File: src/rtl/uart_rx_word.sv
// uart_rx_word -- 8N1 UART receiver with little-endian word assembly.
//
// The RX line is oversampled in the clk domain. Each good byte is reported
// on byte_data/byte_valid and dropped into the next slot of a word buffer.
// Slot 0 is the first byte received. When the last slot fills, the
// assembled word is presented on word/word_valid.
//
// Ports:
//    clk          system clock; all logic runs on its rising edge
//    rst          asynchronous reset, active low
//    rx           serial line; asynchronous to clk; idles high
//    byte_data    last good byte received
//    byte_valid   one-cycle pulse when byte_data updates
//    word         last completed word; held until the next completion
//    word_valid   one-cycle pulse when word updates; coincides with byte_valid
//    frame_error  one-cycle pulse when a stop bit is sampled low
//    busy         high whenever the receiver is not idle
module uart_rx_word #(
   parameter int CLK_FREQ     = 200_000_000,
   parameter int BAUD_RATE    = 9600,
   parameter int NUM_BYTES    = 4,
   parameter int TIMEOUT_BITS = 20
) (
   input  logic                   clk,
   input  logic                   rst,
   input  logic                   rx,
   output logic [7:0]             byte_data,
   output logic                   byte_valid,
   output logic [8*NUM_BYTES-1:0] word,
   output logic                   word_valid,
   output logic                   frame_error,
   output logic                   busy
);

   localparam int CLKS_PER_BIT = CLK_FREQ / BAUD_RATE;
   localparam int HALF_LOAD    = (CLKS_PER_BIT / 2 > 0) ? CLKS_PER_BIT / 2 - 1 : 0;
   localparam int CNT_W        = (CLKS_PER_BIT > 1) ? $clog2(CLKS_PER_BIT) : 1;
   localparam int TIMEOUT_CLKS = TIMEOUT_BITS * CLKS_PER_BIT;
   localparam int TO_W         = $clog2(TIMEOUT_CLKS + 1);
   localparam int IDX_W        = (NUM_BYTES > 1) ? $clog2(NUM_BYTES) : 1;
   localparam int WORD_W       = 8 * NUM_BYTES;

   typedef enum logic [2:0] {S_IDLE, S_START, S_DATA, S_STOP, S_BREAK} state_t;

   state_t            state_reg, state_next;
   logic              rx_meta_reg, rx_s_reg;
   logic [CNT_W-1:0]  cnt_reg, cnt_next;
   logic [2:0]        bit_idx_reg, bit_idx_next;
   logic [7:0]        shift_reg, shift_next;
   logic [IDX_W-1:0]  idx_reg, idx_next;
   logic [WORD_W-1:0] asm_reg, asm_next;
   logic [TO_W-1:0]   idle_cnt_reg, idle_cnt_next;
   logic [7:0]        byte_data_reg, byte_data_next;
   logic              byte_valid_reg, byte_valid_next;
   logic [WORD_W-1:0] word_reg, word_next;
   logic              word_valid_reg, word_valid_next;
   logic              frame_error_reg, frame_error_next;

   logic              cnt_zero;
   logic              last_slot;
   logic [WORD_W-1:0] asm_merged;

   assign cnt_zero  = (cnt_reg == '0);
   assign last_slot = (idx_reg == IDX_W'(NUM_BYTES - 1));

   // Assembly buffer with the freshly shifted byte dropped into slot idx.
   // Used both to update the buffer and, on the last slot, as the new word
   // so the completing byte appears in the same cycle as its byte_valid.
   genvar gi;
   generate
      for (gi = 0; gi < NUM_BYTES; gi++) begin : g_slot
         assign asm_merged[8*gi +: 8] = (idx_reg == IDX_W'(gi)) ? shift_reg
                                                                : asm_reg[8*gi +: 8];
      end
   endgenerate

   // State and datapath registers. The synchronizer resets to the idle
   // level so that reset release never looks like a start edge by itself.
   always_ff @(posedge clk or negedge rst) begin
      if (!rst) begin
         rx_meta_reg     <= 1'b1;
         rx_s_reg        <= 1'b1;
         state_reg       <= S_IDLE;
         cnt_reg         <= '0;
         bit_idx_reg     <= '0;
         shift_reg       <= '0;
         idx_reg         <= '0;
         asm_reg         <= '0;
         idle_cnt_reg    <= '0;
         byte_data_reg   <= '0;
         byte_valid_reg  <= 1'b0;
         word_reg        <= '0;
         word_valid_reg  <= 1'b0;
         frame_error_reg <= 1'b0;
      end else begin
         rx_meta_reg     <= rx;
         rx_s_reg        <= rx_meta_reg;
         state_reg       <= state_next;
         cnt_reg         <= cnt_next;
         bit_idx_reg     <= bit_idx_next;
         shift_reg       <= shift_next;
         idx_reg         <= idx_next;
         asm_reg         <= asm_next;
         idle_cnt_reg    <= idle_cnt_next;
         byte_data_reg   <= byte_data_next;
         byte_valid_reg  <= byte_valid_next;
         word_reg        <= word_next;
         word_valid_reg  <= word_valid_next;
         frame_error_reg <= frame_error_next;
      end
   end

   // Next-state logic.
   always_comb begin
      state_next = state_reg;
      case (state_reg)
         S_IDLE:  if (!rx_s_reg) state_next = S_START;
         S_START: if (cnt_zero) state_next = rx_s_reg ? S_IDLE : S_DATA;
         S_DATA:  if (cnt_zero && bit_idx_reg == 3'd7) state_next = S_STOP;
         S_STOP:  if (cnt_zero) state_next = rx_s_reg ? S_IDLE : S_BREAK;
         S_BREAK: if (rx_s_reg) state_next = S_IDLE;
         default: state_next = S_IDLE;
      endcase
   end

   // Output / datapath logic: computes next values of the counters, the
   // shift register, the word buffer and the registered output pulses.
   always_comb begin
      cnt_next         = cnt_reg;
      bit_idx_next     = bit_idx_reg;
      shift_next       = shift_reg;
      idx_next         = idx_reg;
      asm_next         = asm_reg;
      idle_cnt_next    = idle_cnt_reg;
      byte_data_next   = byte_data_reg;
      byte_valid_next  = 1'b0;
      word_next        = word_reg;
      word_valid_next  = 1'b0;
      frame_error_next = 1'b0;
      case (state_reg)
         S_IDLE: begin
            if (!rx_s_reg) begin
               cnt_next      = CNT_W'(HALF_LOAD);
               idle_cnt_next = '0;
            end else if (idx_reg != '0) begin
               // A partial word left idle too long is abandoned silently.
               if (idle_cnt_reg == TO_W'(TIMEOUT_CLKS - 1)) begin
                  idx_next      = '0;
                  idle_cnt_next = '0;
               end else begin
                  idle_cnt_next = idle_cnt_reg + TO_W'(1);
               end
            end else begin
               idle_cnt_next = '0;
            end
         end
         S_START: begin
            if (cnt_zero) begin
               cnt_next     = CNT_W'(CLKS_PER_BIT - 1);
               bit_idx_next = '0;
            end else begin
               cnt_next = cnt_reg - CNT_W'(1);
            end
         end
         S_DATA: begin
            if (cnt_zero) begin
               shift_next   = {rx_s_reg, shift_reg[7:1]};
               bit_idx_next = bit_idx_reg + 3'd1;
               cnt_next     = CNT_W'(CLKS_PER_BIT - 1);
            end else begin
               cnt_next = cnt_reg - CNT_W'(1);
            end
         end
         S_STOP: begin
            if (cnt_zero) begin
               if (rx_s_reg) begin
                  byte_data_next  = shift_reg;
                  byte_valid_next = 1'b1;
                  asm_next        = asm_merged;
                  if (last_slot) begin
                     word_next       = asm_merged;
                     word_valid_next = 1'b1;
                     idx_next        = '0;
                  end else begin
                     idx_next = idx_reg + IDX_W'(1);
                  end
               end else begin
                  frame_error_next = 1'b1;
                  idx_next         = '0;
               end
            end else begin
               cnt_next = cnt_reg - CNT_W'(1);
            end
         end
         default: ;
      endcase
   end

   assign byte_data   = byte_data_reg;
   assign byte_valid  = byte_valid_reg;
   assign word        = word_reg;
   assign word_valid  = word_valid_reg;
   assign frame_error = frame_error_reg;
   assign busy        = (state_reg != S_IDLE);

endmodule

File: config.mk
export PLATFORM = asap7
export DESIGN_NAME = uart_rx_word
export DESIGN_NICKNAME = d
export VERILOG_FILES = /design/src/rtl/uart_rx_word.sv
export SDC_FILE = /design/constraint.sdc
export NUM_CORES = 1
export LEC_CHECK = 0
export BUFFER_PORTS_ARGS = -buffer_cell BUFx2_ASAP7_75t_R
export CORE_ASPECT_RATIO = 2
export CORE_MARGIN = 1
export CORE_UTILIZATION = 55
export CORNER = WC
export DETAILED_ROUTE_END_ITERATION = 6
export GPL_TIMING_DRIVEN = 0
export PLACE_DENSITY = 0.75
export SYNTH_ARGS = -nofsm -noshare
export SYNTH_HDL_FRONTEND = slang
export SYNTH_SLANG_ARGS = --single-unit
File: constraint.sdc
# times in ps, capacitances in fF
create_clock -name clk -period 480 [get_ports clk]
set_input_delay 96 -clock clk [delete_from_list [all_inputs] [get_ports clk]]
set_output_delay 96 -clock clk [all_outputs]
set_load 3 [all_outputs]
**After elaboration in Yosys (flattened, before gate mapping)**

Cells that the tools add are included.

- Add/sub/neg operators: 4
- Equal/unequal tests: 19
- Muxes and demuxes: 39
- Reductions and logical operators: 17

Operators with widths:

| cell | number |
|---|---|
| $mux 19 | 3 |
| $mux 15 | 3 |
| $pmux 15 s3 | 1 |
| $mux 8 | 4 |
| $mux 3 | 8 |
| $ne 2x2->1 const B | 10 |
| $add 19x1->19 const B | 1 |
| $eq 19x19->1 const B | 1 |
| $logic_not 15->1 | 1 |
| $pmux 3 s5 | 1 |
| $sub 15x1->15 const B | 1 |
| $mux 2 | 7 |
| $mux 1 | 10 |
| $reduce_and 5->1 | 2 |
| $reduce_and 3->1 | 3 |
| $eq 3x2->1 const B | 2 |
| $eq 3x3->1 const B | 2 |
| $pmux 3 s2 | 1 |
| $reduce_bool 2->1 | 3 |
| $reduce_bool 3->1 | 2 |
| $eq 2x2->1 const B | 2 |
| $pmux 2 s2 | 1 |
| $reduce_and 4->1 | 1 |
| $add 3x1->3 const B | 1 |
| 8 further kinds | 8 |

- Bits in registers: 127
- Logic and storage cells: 93

**Logic depth before layout (Yosys ltp)**

- Depth in word-level cells: 5
- Depth in mapped cells: 9

**Least setup slack after synthesis**

Ideal clock, no wire load.

- Path kind: register -> register
- Start: register idle_cnt_reg[9]
- End: register idle_cnt_reg[18]
- Arrival time: 454.9 ps
- Setup slack: -8.2 ps
- Cell stages (with the launch flop): 6
- Path buffers: 0
- Clock period less this slack: 488.2 ps
- Cells stage by stage: DFFASRHQNx1 OR5x1 OR5x1 OR5x1 XOR2x2 AND2x4

- Word-level cells in the longest chain between the ends: 4
- Elaborated cells between the ends (all ways): 5
- Classes of those cells: add/sub (1); eq/ne (1); mux (3)

RTL lines:

| item | line | source |
|---|---|---|
| from (decl) | 52 | `logic [TO_W-1:0] idle_cnt_reg, idle_cnt_next;` |
| from (signal assigned) | 104 | `idle_cnt_reg <= idle_cnt_next;` |
| $add 19x1->19 or $eq 19x19->1 (tied branches) | 151, 147 |  |
| $mux 19 * | 147 | `if (idle_cnt_reg == TO_W'(TIMEOUT_CLKS - 1)) begin` |
| $mux 19 * | 145 | `end else if (idx_reg != '0) begin` |
| $mux 19 * | 142 | `if (!rx_s_reg) begin` |

Mark *: on every way between the ends. The rest lies on a longest branch, timed or not.
A chain may end at the register's enable or synchronous reset.

**Worst setup path after layout**

- Start: register idle_cnt_reg[13]
- End: register idle_cnt_reg[18]

The elaborated chain is that of the path after synthesis.

==> flow_summary.toml <==
[synth]
synthCells = 565
ys.flop_type = "DFFASRHQNx1"
synth-seq-area-share_pct = 50.46
ys_warn_count = 1
avgSynthCellArea_sq_um = 0.1582
async_flop_share_pct = 100.0
ys_ff_latch = 119
netlist_area_sq_um = 89.39
ys_types = 38

[final_layout]
fillers = 841
areaGrowthSynthToFinish_pct = 23.13
multiInputGateArea_sq_um = 38.04
drive_above_1_share_pct = 35.11
largest_register_ffs = 32
regArea_sq_um = 45.11
nNetsFinal = 780
fin_area_sq_um = 110.1
post-route-util_pct = 68.90
n_antenna_cell = 0
final_cell_mix = "DFFASRHQNx1 (119), TIEHIx1 (119), BUFx2 (94)"

[power_and_ir_drop]
vdd_drop_max_mv = 2.226
p_leak_nw = 1378
power_density_nw_per_um2 = 3595
power.total_mw = 0.3957

[worst_setup_path]
crit_slowest_cell = "DFFASRHQNx1"
crit_path_end_kind = "register"
required_ps = 567
path_cells = "OR5x1, OR5x1, OR5x1, XOR2x2, AND2x4"
worst_path_largest_cell_delay_ps = 112
path_class = "reg2reg"
arrival_ps = 565
cp_max_fo = 4
r2r_setup_slack_ps = 2
worst-path-buf-inv = 0
reg2reg_depth = 5
cp_top_family = "simple AND/OR/NAND/NOR gates"
cpMostUsedCell = "OR5x1"
startpoint_type = "register"
r2r-start = "idle_cnt_reg[13]"
timing.rr.end = "idle_cnt_reg[18]"

[drt]
final_antenna_net_count = 0
num_vias = 5756
remaining_drc_errors = 0
drt_iter0_drc = 122
dr.pass1.iters = 3
route.detailed.wl_per_inst_microns = 1.765
wl_microns = 1626
viasPerCell = 6.250

[placement]
dp_hpwl_microns = 1195
port_buffers = 46
placed_area_sq_um = 102.6
place_congestion = 0.5514

[global_route]
grt_first_pass_wirelength_microns = 2648
grt.m2_usage_pct = 16.42
grt_start_max_net_pins = 47
gr-max-usage-layer = "M3"
grtUsagem3_pct = 22.66
grt_overflow = 0
grt_util_m4_pct = 2.075
grt_pass1_vias = 5567
grt_use_total_pct = 9.240

[job]
drv_cap = 0

[clocking]
path_clk_slew_ps = 21
cts-root-buf = "BUFx4"
cts_max_path_buffers = 2
cts_max_level = 4
cts_tree = "built"
cts_made_buffers = 17
clock_latency_ps = 124
numClockSinks = 119

[floorplan]
start_util_pct = 55.96
rows = 66
die_area_sq_um = 220.6
die_w_microns = 11.01
fp.dieH_microns = 20.03
ioPinCount = 47
core_area_sq_um = 159.7

[sta]
setup_viol_count_final = 0
drv_slew = 0
finalHoldViolCount = 0
max_freq_mhz = 2090
rsz0062_at_grt = "yes"
slew_headroom_pct = 56.51
finClkSkew_ps = 10.12
period_share_pct = 99.69
fin_crit_ps = 478.5
worst_slew_pin_slew_ps = 139.2

[status]
status = "finished clean"

[min_path]
hp-class = "in2async"
[per-layer routing]
metal	share of wire (%)	routed length [microns]
M7	0	0
M4	6.3	103
M5	2.6	42
M6	0	0
M3	61	994
M2	30	485
[power breakdown]
group | switching [mW] | internal [mW] | leakage (nW)
Combinational | 0.0105 | 0.00218 | 1050
Clock | 0.0905 | 0.160 | 101
Sequential | 0.000102 | 0.131 | 227
[synth_stat cells (all sizes together), types with 2 or more instances]
master	number	area (sq um)
OA21	17	1.735
DFFASRHQN	119	45.11
AND2	80	8.923
AOI221	3	0.6124
AO32	3	0.3499
OA31	2	0.4374
AOI21	65	7.582
AND3	24	2.216
OAI22	4	0.5832
AO21	9	0.7873
NAND2	30	2.624
BUF	39	3.455
OR2	2	0.1750
AND4	17	1.793
XOR2	9	1.443
AO22	3	0.3937
INV	65	2.872
OA211	2	0.2333
OR4	13	1.356
AND5	3	0.3499
NOR2	11	0.9623
XNOR2	2	0.3208
OR3	12	1.050
OAI21	14	1.633
AO31	2	0.4666
NAND3	3	0.4811
OR5	9	1.108
[worst max-delay path by stage]
| stage | start | slack, ps | cells after the start | end |
|---|---|---|---|---|
| floorplan | idle_cnt_reg[9] | -8 | 5 | idle_cnt_reg[18] |
| global route | cnt_reg[9] | -4 | 7 | word[25] |
| CTS | cnt_reg[7] | -2 | 8 | word[25] |
| global placement | rst | -88 | 1 | rx_meta_reg |
| finish | idle_cnt_reg[13] | 2 | 5 | idle_cnt_reg[18] |
| detailed placement | cnt_reg[1] | -34 | 8 | cnt_reg[3] |
[metrics by stage]
stage	setup WS [ps]	TNS, ps	cells	hold slack (ps)
6_report	1.511	0	921	12.03
3_3_place_gp	-88.08	-573.2	861	67.48
4_1_cts	-2.466	-15.78	914	13.46
3_5_place_dp	-34.47	-564.2	863	68.49
5_1_grt	-3.849	-29.22	921	11.71
2_1_floorplan	-8.203	-8.203	683	53.16
[logic make-up after synthesis]
family	share of synthesized area [%]
AOI/OAI and AO/OA	16.90
and+or+nand+nor	23.54
other	0.04893
DFF	50.46
xor gates and xnor gates	1.974
buffers and inverters	7.079
[cell type report]
type	count	share of cell area (%)
plain buffers	38	3.126
multi-input cells	341	34.56
tie cells	119	4.729
clock inverters	5	0.3709
clock buffers	26	4.292
repair buffers	76	5.815
flip-flops and latches	119	40.99
well taps	132	3.497
inverters	65	2.623
[what timing repair did]
item,4_1_cts,5_1_grt
cloned,2,0
endpoints found under the hold margin,39,0
hold buffers,3,0
setup endpoints to repair,48,56
pin swaps,6,4
gates resized for setup,7,8
setup buffers,15,8
(Power assumes the default switching activity.)
